### src/rtl/tictactoe_board_if.sv
// Controller/board bus for the tic-tac-toe board: move requests in, judging results and board image out.
interface tictactoe_board_if #(
  parameter int unsigned CELLS = 9,
  parameter int unsigned POS_W = 4
);
  localparam int unsigned BOARD_W = 2 * CELLS;
  localparam int unsigned CNT_W   = 4;

  logic               new_game;
  logic               player_O_play;
  logic               player_X_play;
  logic [POS_W-1:0]   pos_O;
  logic [POS_W-1:0]   pos_X;
  logic               illegal_move;
  logic               no_space;
  logic               win;
  logic [1:0]         winner;
  logic [BOARD_W-1:0] board;
  logic [CNT_W-1:0]   move_count;
  logic               game_over;

  modport master (
    output new_game, player_O_play, player_X_play, pos_O, pos_X,
    input  illegal_move, no_space, win, winner, board, move_count, game_over
  );

  modport slave (
    input  new_game, player_O_play, player_X_play, pos_O, pos_X,
    output illegal_move, no_space, win, winner, board, move_count, game_over
  );
endinterface

### src/rtl/tictactoe_board.sv
// Tic-tac-toe board store and judge: commits legal O/X moves, flags illegal ones,
// and reports win / draw / game-over with the same-edge timing as the commit.
module tictactoe_board #(
  parameter int unsigned CELLS = 9,
  parameter int unsigned POS_W = 4
) (
  input  logic              clock,
  input  logic              reset,
  tictactoe_board_if.slave  bus
);
  localparam int unsigned BOARD_W = 2 * CELLS;
  localparam int unsigned CNT_W   = 4;
  localparam int unsigned N_LINES = 8;

  localparam logic [1:0] CELL_EMPTY = 2'b00;
  localparam logic [1:0] CELL_X     = 2'b01;
  localparam logic [1:0] CELL_O     = 2'b10;

  // Cell indices of the three rows, three columns and two diagonals.
  localparam int unsigned LINES [N_LINES][3] = '{
    '{0, 1, 2}, '{3, 4, 5}, '{6, 7, 8},
    '{0, 3, 6}, '{1, 4, 7}, '{2, 5, 8},
    '{0, 4, 8}, '{2, 4, 6}
  };

  typedef enum logic {
    ST_PLAY = 1'b0,
    ST_OVER = 1'b1
  } state_t;

  state_t               r_state;
  state_t               w_state_next;
  logic [BOARD_W-1:0]   r_board;
  logic [BOARD_W-1:0]   w_board_next;
  logic [CNT_W-1:0]     r_count;
  logic [CNT_W-1:0]     w_count_next;
  logic                 r_win;
  logic                 w_win_next;
  logic [1:0]           r_winner;
  logic [1:0]           w_winner_next;
  logic                 r_no_space;
  logic                 w_no_space_next;

  logic                 w_move_valid;
  logic [POS_W-1:0]     w_move_pos;
  logic [1:0]           w_move_val;
  logic [1:0]           w_target;
  logic                 w_illegal;
  logic [2:0]           w_judge;

  function automatic logic [1:0] cell_at(input logic [BOARD_W-1:0] b,
                                         input logic [POS_W-1:0]   p);
    logic [1:0] v;
    v = CELL_EMPTY;
    for (int unsigned i = 0; i < CELLS; i++) begin
      if (p == POS_W'(i)) v = b[2*i +: 2];
    end
    return v;
  endfunction

  // Returns {win, winner}; O takes priority if a corrupted board holds both.
  function automatic logic [2:0] judge(input logic [BOARD_W-1:0] b);
    logic       any_line;
    logic       o_line;
    logic       x_line;
    logic [1:0] c0;
    logic [1:0] c1;
    logic [1:0] c2;
    any_line = 1'b0;
    o_line   = 1'b0;
    x_line   = 1'b0;
    for (int l = 0; l < int'(N_LINES); l++) begin
      c0 = b[2*LINES[l][0] +: 2];
      c1 = b[2*LINES[l][1] +: 2];
      c2 = b[2*LINES[l][2] +: 2];
      if (c0 != CELL_EMPTY && c0 == c1 && c0 == c2) begin
        any_line = 1'b1;
        if (c0 == CELL_O) o_line = 1'b1;
        if (c0 == CELL_X) x_line = 1'b1;
      end
    end
    return {any_line, o_line ? CELL_O : (x_line ? CELL_X : CELL_EMPTY)};
  endfunction

  // O has priority; a simultaneous X request is dropped without effect.
  always_comb begin
    w_move_valid = bus.player_O_play | bus.player_X_play;
    w_move_pos   = bus.player_O_play ? bus.pos_O : bus.pos_X;
    w_move_val   = bus.player_O_play ? CELL_O : CELL_X;
    w_target     = cell_at(r_board, w_move_pos);
    w_illegal    = w_move_valid &&
                   ((w_move_pos > POS_W'(CELLS - 1)) ||
                    (w_target != CELL_EMPTY) ||
                    (r_state == ST_OVER));
  end

  // Next board/count, then judge the next board so results land on the commit edge.
  always_comb begin
    w_state_next    = r_state;
    w_board_next    = r_board;
    w_count_next    = r_count;
    w_win_next      = r_win;
    w_winner_next   = r_winner;
    w_no_space_next = r_no_space;
    w_judge         = 3'b000;

    if (bus.new_game) begin
      w_state_next    = ST_PLAY;
      w_board_next    = '0;
      w_count_next    = '0;
      w_win_next      = 1'b0;
      w_winner_next   = CELL_EMPTY;
      w_no_space_next = 1'b0;
    end else begin
      if (w_move_valid && !w_illegal) begin
        for (int unsigned i = 0; i < CELLS; i++) begin
          if (w_move_pos == POS_W'(i)) w_board_next[2*i +: 2] = w_move_val;
        end
        w_count_next = (r_count >= CNT_W'(CELLS)) ? r_count : r_count + CNT_W'(1);
      end
      w_judge         = judge(w_board_next);
      w_win_next      = w_judge[2];
      w_winner_next   = w_judge[1:0];
      w_no_space_next = (w_count_next == CNT_W'(CELLS));
      if (r_state == ST_PLAY && (w_win_next || w_no_space_next)) begin
        w_state_next = ST_OVER;
      end
    end
  end

  always_ff @(posedge clock or posedge reset) begin
    if (reset) begin
      r_state    <= ST_PLAY;
      r_board    <= '0;
      r_count    <= '0;
      r_win      <= 1'b0;
      r_winner   <= CELL_EMPTY;
      r_no_space <= 1'b0;
    end else begin
      r_state    <= w_state_next;
      r_board    <= w_board_next;
      r_count    <= w_count_next;
      r_win      <= w_win_next;
      r_winner   <= w_winner_next;
      r_no_space <= w_no_space_next;
    end
  end

  assign bus.illegal_move = w_illegal;
  assign bus.no_space     = r_no_space;
  assign bus.win          = r_win;
  assign bus.winner       = r_winner;
  assign bus.board        = r_board;
  assign bus.move_count   = r_count;
  assign bus.game_over    = (r_state == ST_OVER);
endmodule

### src/flat_wrapper.sv
// flat-port wrapper written by rule: the top's interface ports become plain ports
module tictactoe_board_flat 
#(
  parameter int unsigned CELLS = 9,
  parameter int unsigned POS_W = 4
)
  (clock, reset, bus_new_game, bus_player_O_play, bus_player_X_play, bus_pos_O, bus_pos_X, bus_illegal_move, bus_no_space, bus_win, bus_winner, bus_board, bus_move_count, bus_game_over);
  tictactoe_board_if #(.CELLS(CELLS), .POS_W(POS_W)) bus_i ();
  input  logic clock;
  input  logic reset;
  input wire logic [$bits(bus_i.new_game)-1:0] bus_new_game;
  input wire logic [$bits(bus_i.player_O_play)-1:0] bus_player_O_play;
  input wire logic [$bits(bus_i.player_X_play)-1:0] bus_player_X_play;
  input wire logic [$bits(bus_i.pos_O)-1:0] bus_pos_O;
  input wire logic [$bits(bus_i.pos_X)-1:0] bus_pos_X;
  output wire logic [$bits(bus_i.illegal_move)-1:0] bus_illegal_move;
  output wire logic [$bits(bus_i.no_space)-1:0] bus_no_space;
  output wire logic [$bits(bus_i.win)-1:0] bus_win;
  output wire logic [$bits(bus_i.winner)-1:0] bus_winner;
  output wire logic [$bits(bus_i.board)-1:0] bus_board;
  output wire logic [$bits(bus_i.move_count)-1:0] bus_move_count;
  output wire logic [$bits(bus_i.game_over)-1:0] bus_game_over;
  assign bus_i.new_game = bus_new_game;
  assign bus_i.player_O_play = bus_player_O_play;
  assign bus_i.player_X_play = bus_player_X_play;
  assign bus_i.pos_O = bus_pos_O;
  assign bus_i.pos_X = bus_pos_X;
  assign bus_illegal_move = bus_i.illegal_move;
  assign bus_no_space = bus_i.no_space;
  assign bus_win = bus_i.win;
  assign bus_winner = bus_i.winner;
  assign bus_board = bus_i.board;
  assign bus_move_count = bus_i.move_count;
  assign bus_game_over = bus_i.game_over;
  tictactoe_board #(.CELLS(CELLS), .POS_W(POS_W)) u_core (.clock(clock), .reset(reset), .bus(bus_i));
endmodule
### config.mk
export PLATFORM = asap7
export DESIGN_NAME = tictactoe_board_flat
export DESIGN_NICKNAME = d
export VERILOG_FILES = /design/src/rtl/tictactoe_board_if.sv /design/src/rtl/tictactoe_board.sv /design/src/flat_wrapper.sv
export SDC_FILE = /design/constraint.sdc
export NUM_CORES = 1
export LEC_CHECK = 0
export BUFFER_PORTS_ARGS = -buffer_cell BUFx2_ASAP7_75t_R
export CORE_MARGIN = 1
export CORE_UTILIZATION = 58
export CORNER = WC
export DETAILED_ROUTE_END_ITERATION = 16
export GPL_TIMING_DRIVEN = 0
export PLACE_DENSITY = 0.85
export SLEW_MARGIN = 15
export SYNTH_ARGS = -nofsm -noshare
export SYNTH_HDL_FRONTEND = slang
export SYNTH_SLANG_ARGS = --single-unit
### constraint.sdc
# times in ps, capacitances in fF
create_clock -name clock -period 930 [get_ports clock]
set_input_delay 186 -clock clock [delete_from_list [all_inputs] [get_ports clock]]
set_output_delay 186 -clock clock [all_outputs]
set_load 2 [all_outputs]
=== Word-level counts from Yosys, hierarchy flattened ===
Index checks and enable logic that the tools add are counted.
W data, S select, Z words.

* Bits of input ports: 13
* Register bits: 27
* Output and inout bits: 28

* Multiplexer cells: 79
* Equal/unequal tests: 35
* Add/sub/neg operators: 1
* Reduce and logical (&&, ||, !) cells: 31
* $lt $le $gt $ge: 2
* Bitwise logic cells: 2

{| class="wikitable"
|+ Operators by type and width
! kind !! number
|-
| $mux W18 || 3
|-
| $mux W1 || 50
|-
| $mux W2 || 21
|-
| $eq A2 B2 Y1 || 16
|-
| $mux W4 || 5
|-
| $logic_and A1 B1 Y1 || 19
|-
| $eq A4 B3 Y1 const B || 4
|-
| $reduce_bool A2 Y1 || 7
|-
| $eq A2 B1 Y1 const B || 5
|-
| $eq A2 B2 Y1 const B || 5
|-
| $eq A4 B2 Y1 const B || 2
|-
| $eq A4 B4 Y1 const B || 2
|-
| $add A4 B1 Y4 const B || 1
|-
| $eq A4 B1 Y1 const B || 1
|-
| $ge A4 B4 Y1 const B || 1
|-
| $gt A4 B4 Y1 const B || 1
|-
| $logic_not A4 Y1 || 1
|-
| $logic_or A1 B1 Y1 || 3
|-
| $logic_not A1 Y1 || 1
|-
| $not A1 Y1 || 1
|-
| $or A1 B1 Y1 || 1
|}

=== Logic depth before layout (Yosys ltp) ===
Gate-level depths: netlist of the first run.

* Depth after elaboration: 42
* Gate-level depth with buffers: 14
* Mapped depth without buffers: 11

=== Worst setup path after synthesis of the first run ===
Ideal clock, no wire load.

* Kind: input to register
* Start point: input port bus_pos_X[0]
* End point: register u_core.r_winner[1], in the netlist u_core.bus.winner[1]
* Buffers on the path: 2
* Stages on the path: 13
* Setup slack: 151.8 ps
* Data arrival time: 744.3 ps
* Required time: 896.1 ps
* Setup time: 33.9 ps
* Cells stage by stage: BUFx2 -> NOR3x1 -> AO21x1 -> AO22x1 -> AO22x1 -> OA31x2 -> BUFx6f -> OAI21x1 -> AND3x1 -> OA222x2 -> AO21x1 -> AO221x1 -> AND2x2

* Cells in the longest elaborated chain, start to end: 41

{| class="wikitable"
|+ Ends and longest elaborated chain
! item !! RTL line !! source
|-
| start: declaration || flat_wrapper.sv:15 || <nowiki>input wire logic [$bits(bus_i.pos_X)-1:0] bus_pos_X;</nowiki>
|-
| $mux W4 * || tictactoe_board.sv:88 || <nowiki>w_move_pos = bus.player_O_play ? bus.pos_O : bus.pos_X;</nowiki>
|-
| $logic_not A4 Y1 || tictactoe_board.sv:56, tictactoe_board.sv:117 ||
|-
| $mux W2 (9 in a row) || tictactoe_board.sv:56 || <nowiki>if (p == POS_W'(i)) v = b[2*i +: 2];</nowiki>
|-
| $reduce_bool A2 Y1 || tictactoe_board.sv:93 || <nowiki>(w_target != CELL_EMPTY) ||</nowiki>
|-
| $logic_or A1 B1 Y1 || tictactoe_board.sv:92 || <nowiki>((w_move_pos > POS_W'(CELLS - 1)) ||</nowiki>
|-
| $logic_or A1 B1 Y1 || tictactoe_board.sv:93 ||
|-
| $logic_and A1 B1 Y1 || tictactoe_board.sv:91 || <nowiki>w_illegal = w_move_valid &&</nowiki>
|-
| $logic_not A1 Y1 || tictactoe_board.sv:115 || <nowiki>if (w_move_valid && !w_illegal) begin</nowiki>
|-
| (+18 left out) || - ||
|-
| $mux W1 || tictactoe_board.sv:78 || <nowiki>if (c0 == CELL_O) o_line = 1'b1;</nowiki>
|-
| $mux W1 || tictactoe_board.sv:76 || <nowiki>if (c0 != CELL_EMPTY && c0 == c1 && c0 == c2) begin</nowiki>
|-
| $mux W1 || tictactoe_board.sv:78 ||
|-
| $mux W1 * || tictactoe_board.sv:76 ||
|-
| $mux W1 * || tictactoe_board.sv:107 || <nowiki>if (bus.new_game) begin</nowiki>
|-
| $mux W2 * || tictactoe_board.sv:82 || <nowiki>return {any_line, o_line ? CELL_O : (x_line ? CELL_X : CELL_EMPTY)};</nowiki>
|-
| $mux W2 * || tictactoe_board.sv:107 ||
|-
| net u_core.w_winner_next[1] || tictactoe_board.sv:40 || <nowiki>logic [1:0] w_winner_next;</nowiki>
|-
| end signal: assignment || tictactoe_board.sv:144 || <nowiki>r_winner <= w_winner_next;</nowiki>
|-
| end: declaration || tictactoe_board.sv:39 || <nowiki>logic [1:0] r_winner;</nowiki>
|}

Mark *: on every way through the listed nets, which the timed path passes. The rest lies on a longest branch. The select of a mux whose other input is x is not followed.
A chain may end at the register's enable or synchronous reset.

=== Final worst setup path of the first run ===
* Start point: input port bus_player_O_play
* End point: output port bus_illegal_move

* Cells in the longest elaborated chain, start to end: 15

{| class="wikitable"
|+ Ends and longest elaborated chain
! item !! RTL line !! source
|-
| start: declaration || flat_wrapper.sv:12 || <nowiki>input wire logic [$bits(bus_i.player_O_play)-1:0] bus_player_O_play;</nowiki>
|-
| $mux W4 || tictactoe_board.sv:88 ||
|-
| $logic_not A4 Y1 || tictactoe_board.sv:56 ||
|-
| $mux W2 (9 in a row) || tictactoe_board.sv:56 ||
|-
| $reduce_bool A2 Y1 || tictactoe_board.sv:93 ||
|-
| $logic_or A1 B1 Y1 || tictactoe_board.sv:92 ||
|-
| $logic_or A1 B1 Y1 || tictactoe_board.sv:93 ||
|-
| $logic_and A1 B1 Y1 * || tictactoe_board.sv:91 ||
|-
| end: declaration || flat_wrapper.sv:16 || <nowiki>output wire logic [$bits(bus_i.illegal_move)-1:0] bus_illegal_move;</nowiki>
|}

Every way passes the cells marked *; elsewhere a longest branch is shown, timed or not.

==> results of run 1 <==
## worst register-to-register path: stages, from the launching register on
cell	delay, ps
DFFASRHQNx1	133
AND3x1	60
AO22x1	51
BUFx3	47
AND4x1	62
NAND3x1	35
NAND2x1	60
NOR3x1	36
OA222x2	49
OR3x1	61
AO221x1	58
AOI211x1	23
## state kept, by name, summed over array words and instances, names as in the netlist
name / flops
u_core.bus.board: 18
u_core.bus.move_count: 4
u_core.bus.winner: 2
u_core.bus.game_over: 1
u_core.bus.no_space: 1
u_core.bus.win: 1
## cell families (layout without fill, tap and decap cells)
group,count (synthesis),in the layout,share of synthesized area
flops,27,27,0.2866
simple gates,129,129,0.3634
xor+xnor,2,2,0.008983
buf+inv,53,96,0.08697
other cells,1,27,0.001225
compound gates,73,73,0.2528
## metal layers
layer	wire length (um)	track usage	share of wire
M7	0	0	0
M6	0	0	0
M5	25	0.02082	0.033
M4	73	0.01498	0.097
M3	384	0.1995	0.51
M2	272	0.2199	0.36
## synthesized netlist by cell type, drive strengths merged (2+ instances only)
library cell	count
OA21	9
OA31	2
AOI221	2
DFFASRHQN	27
NAND3	7
INV	40
OAI21	8
OR4	4
NAND2	22
AO32	4
AND3	22
AOI21	6
OR3	6
AND4	12
XNOR2	2
AOI211	4
AOI22	3
AO31	2
OA222	2
BUF	13
AO22	6
OR2	4
AND2	17
NOR2	23
AO21	20
OR5	2
OA211	3
NOR3	9
## area by class of cell
type / count / area (um^2)
fillers: 331 / 16.99
inverters: 40 / 1.779
well taps: 56 / 1.633
tie cells: 27 / 1.181
plain buffers: 13 / 1.341
clock buffers: 3 / 0.2187
flip-flops and latches: 27 / 10.24
repair buffers: 39 / 2.974
multi-input cells: 204 / 22.32
clock inverters: 1 / 0.1166
## worst paths after layout
kind | end | startpoint | cells past startpoint | slack, ps
max in group asynchronous | u_core.bus.board[15]$_DFF_PP0_ | reset | 3 | 720
max reg2reg | u_core.bus.winner[0]$_DFF_PP0_ | u_core.bus.game_over$_DFFE_PP0P_ | 11 | 233
min | u_core.bus.move_count[3]$_DFF_PP0_ | u_core.bus.move_count[3]$_DFF_PP0_ | 1 | 88
max | bus_illegal_move | bus_player_O_play | 10 | 146
min reg2reg | u_core.bus.move_count[3]$_DFF_PP0_ | u_core.bus.move_count[3]$_DFF_PP0_ | 1 | 88
min in group asynchronous | u_core.bus.no_space$_DFF_PP0_ | reset | 2 | 107
## cell usage in the layout (no fill, tap or decap), types with 4 or more instances in the layout
| master | count |
|---|---|
| OR2x2 | 4 |
| AO21x1 | 18 |
| NOR3x1 | 8 |
| AOI211x1 | 4 |
| AOI21x1 | 6 |
| AND3x1 | 22 |
| AO32x1 | 4 |
| TIEHIx1 | 27 |
| AND2x2 | 16 |
| AO22x1 | 6 |
| AND4x1 | 12 |
| INVx1 | 38 |
| NAND3x1 | 7 |
| OR3x1 | 5 |
| OAI21x1 | 8 |
| DFFASRHQNx1 | 27 |
| OA21x2 | 9 |
| BUFx2 | 49 |
| NOR2x1 | 23 |
| OR4x1 | 4 |
| NAND2x1 | 22 |
## power breakdown
part | leakage (nW) | switching, mW | internal, mW | total [mW]
clock | 4.95 | 0.00887 | 0.00335 | 0.0122
sequential | 49.8 | 0.00141 | 0.0174 | 0.0188
combinational | 432 | 0.0151 | 0.0108 | 0.0263
## stage by stage
step	cells	power (mW)
after floorplan	311	0.03978
after global placement	405	0.04500
after detailed placement	406	0.04546
after CTS	410	0.05755
after global routing	410	0.05934
final	410	0.05738
==> impl_metrics.json, run 1 <==
{
  "status": "finished clean",
  "max-vdd-ir-drop_mv": 0.4998,
  "dp_slack_ps": 65.98,
  "crit_path_end_kind": "output port",
  "hold_ws_ps": 87.55,
  "criticalPathCategory": "input pin to output port",
  "fin_nets": 368,
  "crit_path_cell_trace": "BUFx2, BUFx12f, NOR3x2, AO32x1, AND2x2, OR4x1, OA31x2, BUFx6f, AND2x2, BUFx2",
  "gp_congestion": 0.5887,
  "totalNegativeSetupSlack_ps": 0,
  "finalSetupViolCount": 0,
  "max_slew_margin": 0.6016,
  "cts_max_level": 1,
  "post-dp-hpwl_um": 614.8,
  "wl_per_cell_um": 1.841,
  "syn_inst": 285,
  "crit_arrival_ps": 598,
  "gr-total-overflow": 0,
  "powerDensity_mw_per_mm2": 1373,
  "ys_ff_latch": 27,
  "wl_um": 755,
  "vias_per_cell": 7.100,
  "p_leak_nw": 486.5,
  "slowest_delay_ps": 66,
  "yosysSeqAreaShare": 0.2866,
  "slew_viol_final": 0,
  "firstDrtPassIters": 4,
  "required_ps": 744,
  "grt_pass1_vias": 2616,
  "grt_pass1_wl_mm": 1.206,
  "io_pins": 41,
  "cts_setup_buffers": 0,
  "setup_ws_ps": 146.5,
  "rsz0062_at_grt": "no",
  "crit_slowest_cell": "AO32x1",
  "ys_types": 41,
  "drtAntennaViolNets": 0,
  "vias": 2911,
  "n_antenna_cell": 0,
  "crit_buf_inv": 4,
  "synth_area_leaders": "DFFASRHQNx1, NOR2x1, AND3x1, NAND2x1, INVx1",
  "stdcell_area_um2": 41.80,
  "die_h_um": 9.846,
  "cts_resized": 0,
  "route.detailed.drc": 0,
  "yosys.area.top_type": "DFFASRHQNx1",
  "die_width_um": 9.846,
  "syn2layout_area_growth_pct": 17.07,
  "finClkSkew_ps": 10.49,
  "finalCritPeriodShare": 0.8425,
  "start_util": 0.6074,
  "ctsHoldBuffers": 0,
  "synthArstFlopShare": 1.000,
  "portBuffers": 38,
  "synthFlopType": "DFFASRHQNx1",
  "startpoint_type": "input pin",
  "syn_avg_cell_area_um2": 0.1253,
  "place_area_um2": 41.47,
  "cts_root_buffer": "BUFx2",
  "period_needed_ps": 783.5,
  "dieArea_um2": 96.94,
  "path_max_fanout": 10,
  "grtUsageTotal": 0.09446,
  "clk_path_buf_depth": 2,
  "path_clk_slew_ps": 80,
  "insertion_delay_ps": 81,
  "tightestPinTransition_ps": 127.5,
  "cp_top_family": "simple AND/OR/NAND/NOR gates",
  "drtIter0Drc": 40,
  "ys_warn_count": 1,
  "syn_area_um2": 35.71,
  "hold_viol": 0,
  "clock.fmax_mhz": 1276,
  "final_core_util": 0.7111,
  "rows": 28,
  "hp-class": "register to register",
  "drive_gt1_frac": 0.2910,
  "cts_buffers": 3,
  "cts_tree": "done",
  "core_region_area_um2": 58.79,
  "grt_max_degree": 18,
  "synth_top_area_frac": 0.2866,
  "cap_violations": 0,
  "clkSinkCount": 27
}
(Power assumes the default switching activity.)
==> run 2, diff against run 1 <==
==> constraint.sdc (replaced) <==
# times in ps, capacitances in fF
create_clock -name clock -period 730 [get_ports clock]
set_input_delay 146 -clock clock [delete_from_list [all_inputs] [get_ports clock]]
set_output_delay 146 -clock clock [all_outputs]
set_load 2 [all_outputs]
==> run 2 against run 1 <==
- setup slack got worse by 140 ps
- combinational power rose by 30%
- register-to-register slack got worse by 170 ps
- clock-buffer cell count is the same
- sequential share of layout area down 0.34 points
- routed wire length rose by 2.3%
- sequential power increased by 28%
- non-clock buffer count increased by 4
- via count increased by 2.2%
- core utilization up 0.99 points
- die area is the same
- clock power rose by 22%
- largest power group unchanged
==> impl_metrics.json, run 2 (synthesized netlist as in run 1, its figures left out) <==
{
  "gp_congestion": 0.5804,
  "hold_viol": 0,
  "drive_gt1_frac": 0.3156,
  "r2r_start": "u_core.bus.game_over$_DFFE_PP0P_",
  "slowest_delay_ps": 59,
  "drtAntennaViolNets": 0,
  "r2r_cells": 11,
  "syn2layout_area_growth_pct": 18.70,
  "firstDrtPassIters": 3,
  "slew_viol_final": 0,
  "fillers": 318,
  "max_slew_margin": 0.6172,
  "tightestPinTransition_ps": 122.5,
  "layout_common_cells": "BUFx2, INVx1, DFFASRHQNx1, TIEHIx1, NOR2x1",
  "cts_buffers": 3,
  "core_region_area_um2": 58.79,
  "grtUsageTotal": 0.09558,
  "die_width_um": 9.846,
  "start_util": 0.6074,
  "path_max_fanout": 10,
  "clkSinkCount": 27,
  "grt_pass1_wl_mm": 1.222,
  "route.detailed.drc": 0,
  "io_pins": 41,
  "max-vdd-ir-drop_mv": 0.6229,
  "crit_slowest_cell": "OA211x2",
  "final_common_cell": "BUFx2",
  "wl_per_cell_um": 1.865,
  "clk_path_buf_depth": 2,
  "rows": 28,
  "required_ps": 780,
  "post-dp-hpwl_um": 620.4,
  "portBuffers": 38,
  "reg2reg_slack_ps": 59,
  "cts_root_buffer": "BUFx2",
  "grt_pass1_vias": 2681,
  "insertion_delay_ps": 80,
  "dieArea_um2": 96.94,
  "powerDensity_mw_per_mm2": 1723,
  "grt_max_degree": 17,
  "cts_max_level": 1,
  "rsz0062_at_grt": "no",
  "p_leak_nw": 498.5,
  "crit_path_cell_trace": "BUFx2, BUFx12f, BUFx6f, AO32x1, AO22x1, BUFx6f, OA211x2, AOI21x1, AO21x2, NOR3x1, OA222x2, OR3x1, AO221x1, AOI211x1",
  "finalNonFillerCells": 414,
  "ctsHoldBuffers": 0,
  "die_h_um": 9.846,
  "total_power_mw": 0.07303,
  "r2r_end": "u_core.bus.winner[0]$_DFF_PP0_",
  "criticalPathCategory": "input pin to register",
  "vias_per_cell": 7.188,
  "n_antenna_cell": 0,
  "dp.cells": 406,
  "final_core_util": 0.7210,
  "clock.fmax_mhz": 1383,
  "gr-total-overflow": 0,
  "largest_reg_flops": 18,
  "crit_arrival_ps": 773,
  "hp-class": "input pin to async pin",
  "startpoint_type": "input pin",
  "vias": 2976,
  "cp_top_family": "compound AO/OA/AOI/OAI gates",
  "finClkSkew_ps": 10.70,
  "finalSetupViolCount": 0,
  "finalCritPeriodShare": 0.9903,
  "wl_um": 772,
  "drtIter0Drc": 66,
  "crit_path_end_kind": "register",
  "status": "finished clean",
  "path_clk_slew_ps": 78,
  "crit_buf_inv": 4,
  "crit_top_cell": "BUFx6f",
  "cts_tree": "done",
  "cap_violations": 0,
  "period_needed_ps": 722.9,
  "fin_nets": 372
}
-- run 2: area by class of cell --
type	instances	area [um^2]	area share
clock inverters	1	0.08748	0.002064
inverters	40	1.779	0.04197
clock buffers	3	0.2187	0.005160
tie cells	27	1.181	0.02786
well taps	56	1.633	0.03853
multi-input cells	204	22.57	0.5325
repair buffers	43	3.266	0.07706
plain buffers	13	1.414	0.03337
flip-flops and latches	27	10.24	0.2415
-- run 2: report_power, final --
part	switching (mW)	leakage, nW	internal (mW)
clock	0.0109	4.24	0.00398
sequential	0.00180	49.8	0.0221
combinational	0.0194	444	0.0144
total	0.0321	499	0.0404
-- run 2: metrics by stage --
step | setup WS (ps) | instance area, um^2 | TNS [ps] | hold WS, ps
after floorplan | 8.235 | 36.89 | 0 | 86.82
after global placement | -86.83 | 41.29 | -280.8 | 90.07
after detailed placement | -88.04 | 41.51 | -284.1 | 91.24
after CTS | 2.424 | 41.82 | 0 | 62.83
after global routing | 0.8742 | 42.38 | 0 | 61.07
final | 7.072 | 42.38 | 0 | 62.88
-- run 2: worst register-to-register path: cells and delay by family, from the launching register on --
family / cells / stage delay, ps
flops: 1 / 132
compound gates: 5 / 235
simple gates: 5 / 243
buf+inv: 1 / 39
-- run 2: worst max-delay path by stage --
stage                       from                        endpoint  slack (ps)  cells past startpoint
2_1_floorplan  bus_player_O_play  u_core.bus.winner[0]$_DFF_PP0_           8                     13
3_3_place_gp   bus_player_O_play  u_core.bus.winner[0]$_DFF_PP0_         -87                     14
3_5_place_dp   bus_player_O_play  u_core.bus.winner[0]$_DFF_PP0_         -88                     14
4_1_cts        bus_player_O_play  u_core.bus.winner[0]$_DFF_PP0_           2                     14
5_1_grt        bus_player_O_play  u_core.bus.winner[0]$_DFF_PP0_         0.9                     14
6_report       bus_player_O_play  u_core.bus.winner[0]$_DFF_PP0_           7                     14
-- run 2: layer usage --
layer | routed length, um | track usage | vias up
M4 | 105 | 0.01998 | 30
M7 | 0 | 0 | -
M1 | - | - | 1116
M6 | 0 | 0 | 0
M3 | 388 | 0.1985 | 245
M5 | 27 | 0.02689 | 0
M2 | 249 | 0.2171 | 1585
-- run 2: what timing repair did --
| action | in CTS | in global routing |
|---|---|---|
| gates resized for setup | 0 | 5 |
| endpoints found under the setup margin | 0 | 2 |
| setup buffers | 0 | 4 |
==> run 3, diff against run 2 <==
--- a/config.mk
+++ b/config.mk
@@ -11,6 +11,7 @@
 export CORNER = WC
 export DETAILED_ROUTE_END_ITERATION = 16
 export GPL_TIMING_DRIVEN = 0
+export MAX_ROUTING_LAYER = M5
 export PLACE_DENSITY = 0.85
 export SLEW_MARGIN = 15
 export SYNTH_ARGS = -nofsm -noshare
==> run 3 against run 2 <==
- non-clock buffer count unchanged
- total power decreased by 0.15%
- clock skew fell by 1.0 ps
- register-to-register slack about the same
- clock-buffer cell count did not move
- critical path depth unchanged
- core utilization unchanged
- setup slack worse by 2.6 ps
- sequential share of layout area did not move
- die area did not move
- routed wire length down 0.26%
- critical path type unchanged
==> impl_metrics.json, run 3 (synthesized netlist as in run 1, its figures left out) <==
{
  "status": "finished clean",
  "fillers": 318,
  "drive_gt1_frac": 0.3156,
  "die_h_um": 9.846,
  "ctsHoldBuffers": 0,
  "clkSinkCount": 27,
  "fin_nets": 372,
  "syn2layout_area_growth_pct": 18.70,
  "gp_congestion": 0.6421,
  "n_antenna_cell": 0,
  "wl_m4_um": 87,
  "crit_path_end_kind": "register",
  "slew_viol_final": 0,
  "slowest_delay_ps": 60,
  "largest_reg_flops": 18,
  "path_max_fanout": 10,
  "seqCellArea_um2": 10.24,
  "crit_path_cell_trace": "BUFx2, BUFx12f, BUFx6f, AO32x1, AO22x1, BUFx6f, OA211x2, AOI21x1, AO21x2, NOR3x1, OA222x2, OR3x1, AO221x1, AOI211x1",
  "insertion_delay_ps": 79,
  "vias": 2914,
  "p_leak_nw": 498.5,
  "io_pins": 41,
  "die_width_um": 9.846,
  "layout_common_cells": "BUFx2, INVx1, DFFASRHQNx1, TIEHIx1, NOR2x1",
  "crit_top_cell": "BUFx6f",
  "r2r_end": "u_core.bus.winner[0]$_DFF_PP0_",
  "r2r_start": "u_core.bus.game_over$_DFFE_PP0P_",
  "r2r_cells": 11,
  "rsz0062_at_grt": "no",
  "period_needed_ps": 725.5,
  "criticalPathCategory": "input pin to register",
  "reg2reg_slack_ps": 60,
  "finClkSkew_ps": 9.673,
  "cap_violations": 0,
  "drtIter0Drc": 62,
  "multi_input_area_um2": 22.57,
  "core_region_area_um2": 58.79,
  "clk_path_buf_depth": 2,
  "gr-total-overflow": 0,
  "start_util": 0.6074,
  "powerDensity_mw_per_mm2": 1720,
  "crit_slowest_cell": "OA211x2",
  "startpoint_type": "input pin",
  "crit_start": "bus_player_O_play",
  "wl_per_cell_um": 1.860,
  "cts_root_buffer": "BUFx2",
  "dr_wl_m3_um": 392,
  "firstDrtPassIters": 4,
  "path_clk_slew_ps": 75,
  "drtAntennaViolNets": 0,
  "hold_viol": 0,
  "vias_per_cell": 7.039,
  "dp_slack_ps": -88.15,
  "m2Wirelength_um": 267,
  "dieArea_um2": 96.94,
  "tightestPinTransition_ps": 122.4,
  "final_common_cell": "BUFx2",
  "grtUsageTotal": 0.1243,
  "required_ps": 778,
  "grt_pass1_vias": 2661,
  "max_slew_margin": 0.6176,
  "crit_arrival_ps": 774,
  "worstSetupEndpoint": "u_core.bus.winner[0]$_DFF_PP0_",
  "cts_buffers": 3,
  "post-dp-hpwl_um": 620.4,
  "route.detailed.drc": 0,
  "rows": 28,
  "max-vdd-ir-drop_mv": 0.6202,
  "portBuffers": 38,
  "grt_pass1_wl_mm": 1.228,
  "hp-class": "input pin to async pin",
  "clock.fmax_mhz": 1378,
  "cts_max_level": 1,
  "hold_ws_ps": 65.33,
  "cts_tree": "done",
  "finalCritPeriodShare": 0.9938,
  "finalSetupViolCount": 0,
  "grt_max_degree": 17,
  "wl_um": 770,
  "setup_ws_ps": 4.505
}
## run 3: worst min-delay path by stage
stage / start / endpoint / slack [ps] / depth (start not counted)
2_1_floorplan: u_core.bus.move_count[3]$_DFF_PP0_ / u_core.bus.move_count[3]$_DFF_PP0_ / 87 / 1
3_3_place_gp: u_core.bus.move_count[3]$_DFF_PP0_ / u_core.bus.move_count[3]$_DFF_PP0_ / 90 / 1
3_5_place_dp: u_core.bus.move_count[3]$_DFF_PP0_ / u_core.bus.move_count[3]$_DFF_PP0_ / 91 / 1
4_1_cts: reset / u_core.bus.no_space$_DFF_PP0_ / 63 / 2
5_1_grt: reset / u_core.bus.no_space$_DFF_PP0_ / 61 / 2
6_report: reset / u_core.bus.no_space$_DFF_PP0_ / 65 / 2
## run 3: timing repair
action,4_1_cts,5_1_grt
setup buffers,0,4
resized for setup,0,5
setup endpoints to repair,0,2
## run 3: critical path, delay by kind of cell
kind                   cells  cell delay, ps
AOI/OAI and AO/OA          8             383
buffers and inverters      4             150
and+or+nand+nor            2              89
## run 3: report_power, final
part | leakage [nW] | internal [mW] | switching (mW)
Clock | 4.24 | 0.00398 | 0.0107
Combinational | 444 | 0.0144 | 0.0195
Sequential | 49.8 | 0.0221 | 0.00179
Total | 499 | 0.0404 | 0.0320
## run 3: through the flow
step	std cells	util	cell area [um^2]	total power, mW	setup TNS, ps
after floorplan	311	-	36.89	0.05066	0
after global placement	405	0.7024	41.29	0.05723	-281.3
after detailed placement	406	0.7061	41.51	0.05776	-284.5
after CTS	410	0.7113	41.82	0.07239	0
after global routing	414	0.7210	42.38	0.07552	0
final	414	0.7210	42.38	0.07291	0
## run 3: final cells by class
class                           count  share of cell area
Multi-Input combinational cell    204              0.5325
Sequential cell                    27              0.2415
Timing Repair Buffer               43             0.07706
Inverter                           40             0.04197
Tap cell                           56             0.03853
Buffer                             13             0.03337
Tie cell                           27             0.02786
Clock buffer                        3            0.005160
Clock inverter                      1            0.002064
## run 3: layer usage
layer / global-route usage / share of wire / up-vias
M1: - / - / 1116
M2: 0.2193 / 0.35 / 1543
M3: 0.2020 / 0.51 / 225
M4: 0.01706 / 0.11 / 30
M5: 0.02212 / 0.029 / 0
M6: - / 0 / 0
M7: - / 0 / -
